$ cat src/rtl/shift_right_pipe_if.sv
// rtl/shift_right_pipe_if.sv - handshake bundle for the pipelined right shifter
interface shift_right_pipe_if #(
  parameter int LENGTH = 8
);
  localparam int STAGES = $clog2(LENGTH);

  logic              in_valid;
  logic              in_ready;
  logic [LENGTH-1:0] in_data;
  logic [STAGES-1:0] in_shamt;
  logic [1:0]        in_mode;
  logic              out_valid;
  logic              out_ready;
  logic [LENGTH-1:0] out_data;

  // Producer/consumer side: drives words in and accepts results.
  modport master (
    output in_valid, in_data, in_shamt, in_mode, out_ready,
    input  in_ready, out_valid, out_data
  );

  // Shifter side.
  modport slave (
    input  in_valid, in_data, in_shamt, in_mode, out_ready,
    output in_ready, out_valid, out_data
  );
endinterface

$ cat src/rtl/shift_right_pipe.sv
// rtl/shift_right_pipe.sv - flow-controlled right shifter, one register stage per shift-amount bit
module shift_right_pipe #(
  parameter int LENGTH = 8
) (
  input  logic               clk,
  input  logic               rst_n,
  shift_right_pipe_if.slave  bus
);
  localparam int STAGES = $clog2(LENGTH);

  // Per-stage registers; each word carries its own shift amount and mode.
  logic [STAGES-1:0] valid_q;
  logic [LENGTH-1:0] data_q  [STAGES];
  logic [STAGES-1:0] shamt_q [STAGES];
  logic [1:0]        mode_q  [STAGES];

  // Stage inputs (upstream view) and the shifted value each stage would load.
  logic [STAGES-1:0] src_valid;
  logic [LENGTH-1:0] src_data  [STAGES];
  logic [STAGES-1:0] src_shamt [STAGES];
  logic [1:0]        src_mode  [STAGES];
  logic [LENGTH-1:0] nxt_data  [STAGES];
  logic [STAGES-1:0] ready;

  // Stall chain: a stage may load unless it and every stage after it are full while the sink stalls.
  always_comb begin
    logic all_full;
    all_full = 1'b1;
    ready    = '0;
    for (int k = STAGES - 1; k >= 0; k--) begin
      all_full = all_full & valid_q[k];
      ready[k] = bus.out_ready | ~all_full;
    end
  end

  // Stage 0 is fed from the input port, later stages from the preceding register.
  always_comb begin
    src_valid[0] = bus.in_valid;
    src_data[0]  = bus.in_data;
    src_shamt[0] = bus.in_shamt;
    src_mode[0]  = bus.in_mode;
    for (int k = 1; k < STAGES; k++) begin
      src_valid[k] = valid_q[k-1];
      src_data[k]  = data_q[k-1];
      src_shamt[k] = shamt_q[k-1];
      src_mode[k]  = mode_q[k-1];
    end
  end

  // Stage k shifts by 2^k when its shamt bit is set; the fill pattern depends on the mode.
  always_comb begin
    logic [LENGTH-1:0] d;
    logic [LENGTH-1:0] fill;
    logic [LENGTH-1:0] shifted;
    int                amt;
    for (int k = 0; k < STAGES; k++) begin
      amt  = 1 << k;
      d    = src_data[k];
      fill = '0;
      case (src_mode[k])
        // Sign bit of the stage input equals the original sign bit, so replicating it is exact.
        2'b01:   fill = {LENGTH{d[LENGTH-1]}} & ~({LENGTH{1'b1}} >> amt);
        2'b10:   fill = d << (LENGTH - amt);
        default: fill = '0;
      endcase
      shifted     = (d >> amt) | fill;
      nxt_data[k] = src_shamt[k][k] ? shifted : d;
    end
  end

  // Pipeline registers: load on ready, hold otherwise; reset discards all in-flight words.
  always_ff @(posedge clk or negedge rst_n) begin
    if (!rst_n) begin
      valid_q <= '0;
      for (int k = 0; k < STAGES; k++) begin
        data_q[k]  <= '0;
        shamt_q[k] <= '0;
        mode_q[k]  <= '0;
      end
    end else begin
      for (int k = 0; k < STAGES; k++) begin
        if (ready[k]) begin
          valid_q[k] <= src_valid[k];
          data_q[k]  <= nxt_data[k];
          shamt_q[k] <= src_shamt[k];
          mode_q[k]  <= src_mode[k];
        end
      end
    end
  end

  assign bus.in_ready  = ready[0];
  assign bus.out_valid = valid_q[STAGES-1];
  assign bus.out_data  = data_q[STAGES-1];
endmodule

$ cat src/flat_wrapper.sv
// flat-port wrapper written by rule: the top's interface ports become plain ports
module shift_right_pipe_flat 
#(
  parameter int LENGTH = 8
)
  (clk, rst_n, bus_in_valid, bus_in_data, bus_in_shamt, bus_in_mode, bus_out_ready, bus_in_ready, bus_out_valid, bus_out_data);
  shift_right_pipe_if #(.LENGTH(LENGTH)) bus_i ();
  input  logic clk;
  input  logic rst_n;
  input wire logic [$bits(bus_i.in_valid)-1:0] bus_in_valid;
  input wire logic [$bits(bus_i.in_data)-1:0] bus_in_data;
  input wire logic [$bits(bus_i.in_shamt)-1:0] bus_in_shamt;
  input wire logic [$bits(bus_i.in_mode)-1:0] bus_in_mode;
  input wire logic [$bits(bus_i.out_ready)-1:0] bus_out_ready;
  output wire logic [$bits(bus_i.in_ready)-1:0] bus_in_ready;
  output wire logic [$bits(bus_i.out_valid)-1:0] bus_out_valid;
  output wire logic [$bits(bus_i.out_data)-1:0] bus_out_data;
  assign bus_i.in_valid = bus_in_valid;
  assign bus_i.in_data = bus_in_data;
  assign bus_i.in_shamt = bus_in_shamt;
  assign bus_i.in_mode = bus_in_mode;
  assign bus_i.out_ready = bus_out_ready;
  assign bus_in_ready = bus_i.in_ready;
  assign bus_out_valid = bus_i.out_valid;
  assign bus_out_data = bus_i.out_data;
  shift_right_pipe #(.LENGTH(LENGTH)) u_core (.clk(clk), .rst_n(rst_n), .bus(bus_i));
endmodule
$ cat config.mk
export PLATFORM = ihp-sg13g2
export DESIGN_NAME = shift_right_pipe_flat
export DESIGN_NICKNAME = d
export VERILOG_FILES = /design/src/rtl/shift_right_pipe_if.sv /design/src/rtl/shift_right_pipe.sv /design/src/flat_wrapper.sv
export SDC_FILE = /design/constraint.sdc
export NUM_CORES = 1
export LEC_CHECK = 0
export BUFFER_PORTS_ARGS = -buffer_cell sg13g2_buf_4
export CAP_MARGIN = 20
export CORE_MARGIN = 25
export CORE_UTILIZATION = 36
export CTS_CLUSTER_DIAMETER = 40
export DETAILED_ROUTE_END_ITERATION = 12
export PLACE_DENSITY = 0.56
export SYNTH_ARGS = -nofsm -noshare
export SYNTH_HDL_FRONTEND = slang
export SYNTH_SLANG_ARGS = --single-unit
$ cat constraint.sdc
create_clock -name clk -period 1 [get_ports clk]
set_clock_uncertainty 0.05 [all_clocks]
set_input_delay 0.2 -clock clk [delete_from_list [all_inputs] [get_ports clk]]
set_output_delay 0.2 -clock clk [all_outputs]
set_load 0.05 [all_outputs]
==> flow_summary.toml, run 1 <==
[yosys]
synth_top_cell_by_area = "dfrbpq_1"
synthDistinctLibCells = 19
synth_fp_nets = 179
seq_area_frac_synth_pct = 55.0
syn-instance-count = 162
ys_warn_count = 1
yosys-top-cells-area = "dfrbpq_1 (55%), mux2_1 (13%), o21ai_1 (5.1%)"
synth_commonest_cells = "dfrbpq_1 (34), mux2_1 (21), o21ai_1 (17)"
ys.flop_type = "dfrbpq_1"
ys_seq_elements = 34
yosysTopAreaCellShare_pct = 55.0
syn_avg_cell_area_um2 = 18.7
yosysMostFrequentCell = "dfrbpq_1"
syn-cell-area_um2 = 3030

[placed_design]
numPortBuffers = 26
hpwlAfterDp_um = 3980
gp_congestion = 0.488

[routing]
drt_iter0_drc = 37
vias = 1197
wl_metal4_um = 51
drt-total-wl_um = 5050
avgRoutedWirePerCell_um = 23.7
drtAntennaViolNets = 0
drt-pass1-iter-count = 2
drc_errors = 0
wl_metal2_um = 2750
viasPerCell = 5.62
wl_metal3_um = 2240

[cts]
insertion_delay_ns = 0.22
cts_hold_buf = 0
cts_tree = "built"
path_clk_slew_ns = 0.04
htreeDepth = 3
cts_sinks = 34
cts_root_buf = "buf_4"
cts_buffers = 9
cts_max_path_buffers = 2

[finish]
drive_gt1_share_pct = 23.0
fillers = 471
antenna_cells = 0
area_growth_pct = 24.1
fin_nets = 226

[floorplan]
start_util_pct = 38.2
fp.dieW_um = 142
core_area_um2 = 7930
well_tap_count = 0
io_pins = 27
die_area_um2 = 20100
die_height_um = 142
num_rows = 23

[power_and_ir_drop]
power.clock.fraction_pct = 18.3
ir_drop_uv = 7810
powerDensity_nw_per_um2 = 975
p_sw_share_pct = 22.4
pwr-share-comb_pct = 20.6
total_power_mw = 3.66
seqPwrFrac_pct = 61.0
intPower_mw = 2.84
switching_power_mw = 0.820
p_leak_nw = 285

[sta]
grt_setup_unrepaired = "yes"
finalWorstSetupSlack_ns = -0.0851
hold_violations = 0
slew_headroom_pct = 91.4
tightest_slew_ns = 0.216
drv_fanout = 0
tns_ns = -0.0851
min_period_over_period_pct = 109
drv_slew = 0
finalSetupViolCount = 1
layout_min_cycle_time_ns = 1.09
fmax_ghz = 0.922

[setup_path]
cp.required_ns = 0.75
end_kind = "primary output"
worst-endpoint-arrival_ns = 0.84
crit_fanout = 2
worstSetupStartpointType = "flip-flop"
worstSetupPathType = "flip-flop to primary output"

[grt]
globalRouteOverflowTotal = 0
grt_max_degree = 9
grt_pass1_vias = 1301
grtUsageTotal_pct = 3.77
grt_pass1_wl_um = 8040
antenna_found_initial = 0

[run]
timing.max_cap.violations = 0

[outcome]
status = "complete, but fails checks"
violations = "setup timing"

[worst_hold_path]
hold_path.class = "primary input to flip-flop"
-- registers in the layout, indices dropped and copies added (netlist names) --
register and cells:
u_core.shamt_q 3, u_core.mode_q 4, u_core.data_q 16, u_core.valid_q 3
u_core.bus.out_data 8
-- stage by stage --
stage | hold WS [ns] | setup slack [ns] | std cells | area (um2) | util [%]
floorplan | 0.210 | -0.0473 | 162 | 3040 | -
global placement | 0.227 | -0.00604 | 193 | 3480 | 43.9
detailed placement | 0.230 | -0.0192 | 193 | 3480 | 43.9
CTS | 0.101 | -0.0895 | 213 | 3730 | 47.0
global route | 0.0881 | -0.180 | 213 | 3760 | 47.4
finish | 0.110 | -0.0851 | 213 | 3760 | 47.4
-- power groups by stage --
stage               registers, mW  clock network (mW)  logic, mW
finish                       2.24               0.672      0.755
floorplan                    2.21                   0      0.509
global route                 2.26               0.753      0.820
global placement             2.25                   0      0.722
CTS                          2.24               0.704      0.753
detailed placement           2.26                   0      0.727
-- cells in the final DEF (no fill, tap or decap), drive strengths merged --
cell type and instances:
a21oi 16, a22oi 2, and2 2, and3 6
buf 62, dfrbpq 34, inv 10, mux2 21
nand2 9, nand2b 2, nand3 2, nand3b 9
nor2 7, nor2b 13, o21ai 17, or2 1
-- routing by layer --
| metal | global-route usage, % | share of wire, % |
|---|---|---|
| Metal5 | 0 | 0 |
| Metal4 | 0 | 1.0 |
| Metal3 | 6.17 | 44 |
| Metal2 | 9.23 | 55 |
-- cell type report --
class,count,area [um2],share of cell area (%)
Sequential cell,34,1670,44.4
Multi-Input combinational cell,107,1200,31.9
Timing Repair Buffer,53,699,18.6
Clock buffer,9,131,3.48
Clock inverter,6,32.7,0.869
Inverter,4,27.2,0.724
-- final timing paths --
kind	cells after the start	slack [ns]	end	start
setup / recovery	5	-0.09	bus_in_ready	u_core.valid_q[2]
hold / removal	2	0.11	u_core.valid_q[0]	bus_in_valid
setup reg to reg	5	0.04	u_core.data_q[16]	u_core.valid_q[2]
hold reg to reg	2	0.24	u_core.bus.out_data[7]	u_core.bus.out_data[7]
max in group asynchronous	2	0.49	u_core.bus.out_data[0]	rst_n
min in group asynchronous	1	0.13	u_core.data_q[15]	rst_n
-- cell families after synthesis --
group	Yosys count	synth area share, %
AO/OA/AOI/OAI	35	10.6
multiplexers	21	12.6
buffers and inverters	21	5.57
AND/OR/NAND/NOR	51	16.2
flip-flops	34	55.0
-- timing repair --
item,CTS,global route
pin swaps,2,0
resized for setup,5,8
setup buffers,5,7
setup endpoints to repair,1,15
-- critical path, cell delays in order, from the launching register on --
cell	delay, ns
dfrbpq_2	0.19
nand3b_1	0.12
nor2_2	0.09
buf_2	0.10
inv_4	0.03
buf_16	0.07
Note: power is estimated with default switching activity, not from simulation.
==> inputs of run 2 (changes only) <==
--- a/config.mk
+++ b/config.mk
@@ -8,10 +8,10 @@
 export BUFFER_PORTS_ARGS = -buffer_cell sg13g2_buf_4
 export CAP_MARGIN = 20
 export CORE_MARGIN = 25
-export CORE_UTILIZATION = 36
+export CORE_UTILIZATION = 51
 export CTS_CLUSTER_DIAMETER = 40
 export DETAILED_ROUTE_END_ITERATION = 12
-export PLACE_DENSITY = 0.56
+export PLACE_DENSITY = 0.75
 export SYNTH_ARGS = -nofsm -noshare
 export SYNTH_HDL_FRONTEND = slang
 export SYNTH_SLANG_ARGS = --single-unit
==> run 2 against run 1 <==
  * The flow still finishes with violations (setup timing)
  * Register-to-register slack about the same
  * First-iteration DRC count up 59%
  * Global-route usage up 1.0 points
  * Hold slack better by 0.0067 ns
  * Wire length up 1.6%
  * Die area down 20%
  * Highest routed layer unchanged
  * Clock power down 1%
  * Fmax down 0.66%
  * Cell area down 1.6%
  * Critical endpoint unchanged
  * Core utilization up 20 points
  * Critical path depth unchanged
==> flow_summary.toml, run 2 (synthesis results as in run 1) <==
[worst_hold_path]
hold_path.class = "primary input to flip-flop"

[setup_path]
worstSetupStartpointType = "flip-flop"
worstSetupPathType = "flip-flop to primary output"
crit_end = "bus_in_ready"
end_kind = "primary output"
cp.required_ns = 0.75
r2r_setup_slack_ns = 0.04
worst-endpoint-arrival_ns = 0.84
critical-path-max-stage-delay_ns = 0.19
cp_cell_sequence = "nand3b_1 -> nor2_2 -> buf_8 -> inv_8 -> buf_16"
worstReg2RegStart = "u_core.valid_q[1]"
rr_worst_depth = 5
worst_r2r_endpoint = "u_core.data_q[19]"
crit_fanout = 2
crit_start = "u_core.valid_q[1]"
cp_slowest_cell = "dfrbpq_2"

[sta]
min_period_over_period_pct = 109
layout_min_cycle_time_ns = 1.09
grt_setup_unrepaired = "yes"
tightest_slew_ns = 0.212
fmax_ghz = 0.915
hold_violations = 0
slew_headroom_pct = 91.5
finalWorstSetupSlack_ns = -0.0923
drv_slew = 0
tns_ns = -0.0923
drv_fanout = 0
fin_hold_ws_ns = 0.117
finalSetupViolCount = 1

[finish]
final_cell_mix = "buf_4 (34), dfrbpq_1 (32), mux2_1 (21), o21ai_1 (17), buf_1 (17)"
design_area_um2 = 3700
final_util_pct = 67.5
layout_commonest_cell = "buf_4"
area_growth_pct = 22.1
drive_gt1_share_pct = 22.7
largest_reg_flops = 16
top_register = "u_core.data_q"
fin_nets = 224
antenna_cells = 0

[grt]
grtUsageTotal_pct = 4.79
grt_pass1_vias = 1289
globalRouteOverflowTotal = 0
grt_max_degree = 9
grt_pass1_wl_um = 8370
antenna_found_initial = 0

[cts]
insertion_delay_ns = 0.22
cts_buffers = 9
path_clk_slew_ns = 0.04
cts_root_buf = "buf_4"
htreeDepth = 3
cts_sinks = 34
cts_tree = "built"
cts_max_path_buffers = 2
cts_hold_buf = 0

[placed_design]
numPortBuffers = 26
placed_cell_area_um2 = 3430
hpwlAfterDp_um = 4050
gp_congestion = 0.505

[floorplan]
die_height_um = 127
well_tap_count = 0
start_util_pct = 55.2
die_area_um2 = 16100
num_rows = 19
io_pins = 27
core_area_um2 = 5480
fp.dieW_um = 127

[run]
timing.max_cap.violations = 0

[power_and_ir_drop]
p_leak_nw = 137
total_power_mw = 3.64
powerDensity_nw_per_um2 = 983
ir_drop_uv = 6100

[routing]
drt-total-wl_um = 5130
drt-pass1-iter-count = 4
top_layer_used = "Metal4"
drc_errors = 0
viasPerCell = 5.92
vias = 1250
wl_metal4_um = 103
drtAntennaViolNets = 0
avgRoutedWirePerCell_um = 24.3
drt_iter0_drc = 59
wl_metal3_um = 2100
wl_metal2_um = 2930

[outcome]
violations = "setup timing"
status = "complete, but fails checks"
-- run 2: cell count changes in the layout (fill, tap and decap cells not counted), sizes merged --
cell / previous run / this run
buf: 62 / 60
-- run 2: what timing repair did --
| item | 4_1_cts | 5_1_grt |
|---|---|---|
| resized for setup | 7 | 6 |
| endpoints found under the hold margin | 0 | 0 |
| setup buffers | 4 | 4 |
| pin swaps | 2 | 2 |
| setup endpoints to repair | 1 | 28 |
-- run 2: final cells by class --
cell class	instances	area, um2
multi-input combinational	107	1200
inverter	4	34.5
fill	271	1780
clock buffer	9	131
sequential	34	1670
timing repair buffer	51	633
clock inverter	6	32.7
-- run 2: worst min path at each step --
| stage | cells after the start | end | from |
|---|---|---|---|
| 3_5_place_dp | 2 | u_core.bus.out_data[2] | u_core.bus.out_data[2] |
| 6_report | 2 | u_core.valid_q[0] | bus_in_valid |
| 5_1_grt | 2 | u_core.valid_q[0] | bus_in_valid |
| 2_1_floorplan | 2 | u_core.bus.out_data[0] | u_core.bus.out_data[0] |
| 3_3_place_gp | 2 | u_core.bus.out_data[2] | u_core.bus.out_data[2] |
| 4_1_cts | 2 | u_core.valid_q[0] | bus_in_valid |
-- run 2: worst max-delay path, delay by kind of cell (launching register included) --
family / cells / cell delay (ns)
buf+inv: 3 / 0.20
flops: 1 / 0.19
simple gates: 2 / 0.24
-- run 2: stage by stage --
step                      setup WS [ns]  instances
after floorplan                 -0.0473        162
final                           -0.0923        211
after detailed placement        -0.0168        192
after global routing             -0.168        211
after global placement         -0.00672        192
after CTS                       -0.0863        211
-- run 2: per-layer routing --
metal / up-vias / global-route usage [%]
Metal1: 679 / -
Metal2: 551 / 12.7
Metal3: 20 / 6.96
Metal4: 0 / 0.145
Metal5: - / 0
-- run 2: power breakdown --
group,switching [mW],internal [mW]
logic,0.380,0.354
clock network,0.315,0.347
registers,0.122,2.12
total,0.817,2.82
==> inputs of run 3 (changes only) <==
--- a/config.mk
+++ b/config.mk
@@ -8,10 +8,10 @@
 export BUFFER_PORTS_ARGS = -buffer_cell sg13g2_buf_4
 export CAP_MARGIN = 20
 export CORE_MARGIN = 25
-export CORE_UTILIZATION = 51
+export CORE_UTILIZATION = 25
 export CTS_CLUSTER_DIAMETER = 40
 export DETAILED_ROUTE_END_ITERATION = 12
-export PLACE_DENSITY = 0.75
+export PLACE_DENSITY = 0.41
 export SYNTH_ARGS = -nofsm -noshare
 export SYNTH_HDL_FRONTEND = slang
 export SYNTH_SLANG_ARGS = --single-unit
==> run 3 against run 2 <==
  * Hold slack got worse by 0.0086 ns
  * Core utilization decreased by 35 points
  * Clock power grew 3.6%
  * Final cell count unchanged
  * Power grew 0.70%
  * Cell area grew 1.0%
  * The run still ends with setup timing unresolved
==> flow_summary.toml, run 3 (synthesis results as in run 1) <==
[grt]
grt_use_metal3_pct = 5.46
grtUsageTotal_pct = 3.10
top_usage_layer = "Metal2"
grt_pass1_vias = 1327
grt_max_degree = 9
use_metal4_pct = 0
globalRouteOverflowTotal = 0
grt_pass1_wl_um = 8700
antenna_found_initial = 0
gr-usage-metal2_pct = 7.10

[setup_path]
rr_worst_depth = 5
crit_fanout = 2
end_kind = "primary output"
worstSetupPathType = "flip-flop to primary output"
worst-endpoint-arrival_ns = 0.85
cp.required_ns = 0.75
worstSetupStartpointType = "flip-flop"

[power_and_ir_drop]
p_leak_nw = 507
powerDensity_nw_per_um2 = 980
total_power_mw = 3.66
ir_drop_uv = 8490

[floorplan]
io_pins = 27
die_area_um2 = 25600
fp.dieW_um = 160
core_area_um2 = 11600
start_util_pct = 26.1
num_rows = 28
well_tap_count = 0
die_height_um = 160

[outcome]
violations = "setup timing"
status = "complete, but fails checks"

[worst_hold_path]
hold_path.class = "primary input to flip-flop"
hold_depth = 2

[finish]
layout_commonest_cell = "buf_4"
antenna_cells = 0
fillers = 793
top_register = "u_core.data_q"
multi_input_comb_area_um2 = 1190
final_cell_mix = "buf_4 (34), dfrbpq_1 (33), mux2_1 (21), o21ai_1 (17), buf_1 (17)"
drive_gt1_share_pct = 21.8
regArea_um2 = 1670
area_growth_pct = 23.4
fin_nets = 224
final_util_pct = 32.3
largest_reg_flops = 16

[sta]
tns_ns = -0.0967
drv_fanout = 0
slew_headroom_pct = 91.1
drv_slew = 0
finalWorstSetupSlack_ns = -0.0967
grt_setup_unrepaired = "yes"
min_period_over_period_pct = 110
layout_min_cycle_time_ns = 1.10
fmax_ghz = 0.912
fin_hold_ws_ns = 0.108
finalSetupViolCount = 1
tightest_slew_ns = 0.222
hold_violations = 0

[routing]
avgRoutedWirePerCell_um = 25.5
vias = 1194
drt-total-wl_um = 5390
drc_errors = 0
drtAntennaViolNets = 0
drt_iter0_drc = 55
viasPerCell = 5.66
drt-pass1-iter-count = 4

[cts]
cts_buffers = 9
cts_tree = "built"
cts_root_buf = "buf_4"
path_clk_slew_ns = 0.04
cts_sinks = 34
htreeDepth = 3
cts_max_path_buffers = 2
cts_hold_buf = 0
insertion_delay_ns = 0.22

[placed_design]
gp_congestion = 0.496
numPortBuffers = 26
hpwlAfterDp_um = 4320

[run]
timing.max_cap.violations = 0
-- run 3: per-layer routing --
metal | up-vias | wire, um
Metal1 | 669 | -
Metal3 | 14 | 2720
Metal2 | 511 | 2630
Metal4 | 0 | 38
Metal5 | - | 0
-- run 3: critical path: stages (launching register included) --
cell	delay (ns)
dfrbpq_2	0.19
nand3b_1	0.14
nor2_2	0.11
buf_8	0.10
inv_8	0.02
buf_16	0.07
-- run 3: power breakdown --
part,internal [mW],switching [mW]
clock,0.347,0.338
combinational,0.365,0.374
sequential,2.12,0.120
-- run 3: cell type report --
cell class,count,area share (%)
clock buffer,9,3.50
timing repair buffer,51,18.1
multi-input combinational,107,32.0
clock inverter,6,0.874
sequential,34,44.6
inverter,4,0.923
-- run 3: timing repair --
action	in CTS	in global routing
pin swaps	2	0
endpoints found under the setup margin	1	17
resized for setup	8	0
cloned	0	0
setup buffers	5	1
-- run 3: worst paths after layout --
check / from / to / slack (ns)
worst min-delay path: bus_in_valid / u_core.valid_q[0] / 0.11
worst max-delay path: u_core.valid_q[2] / bus_in_ready / -0.1
min in group asynchronous: rst_n / u_core.data_q[11] / 0.13
worst min register to register: u_core.bus.out_data[3] / u_core.bus.out_data[3] / 0.24
worst max register to register: u_core.valid_q[2] / u_core.data_q[20] / 0.03
max in group asynchronous: rst_n / u_core.bus.out_data[5] / 0.48
-- run 3: through the flow --
stage	std cells	area, um2	setup slack (ns)
floorplan	162	3040	-0.0473
global placement	193	3490	-0.0327
global route	211	3740	-0.180
CTS	213	3750	-0.124
detailed placement	193	3490	-0.0569
finish	211	3740	-0.0967
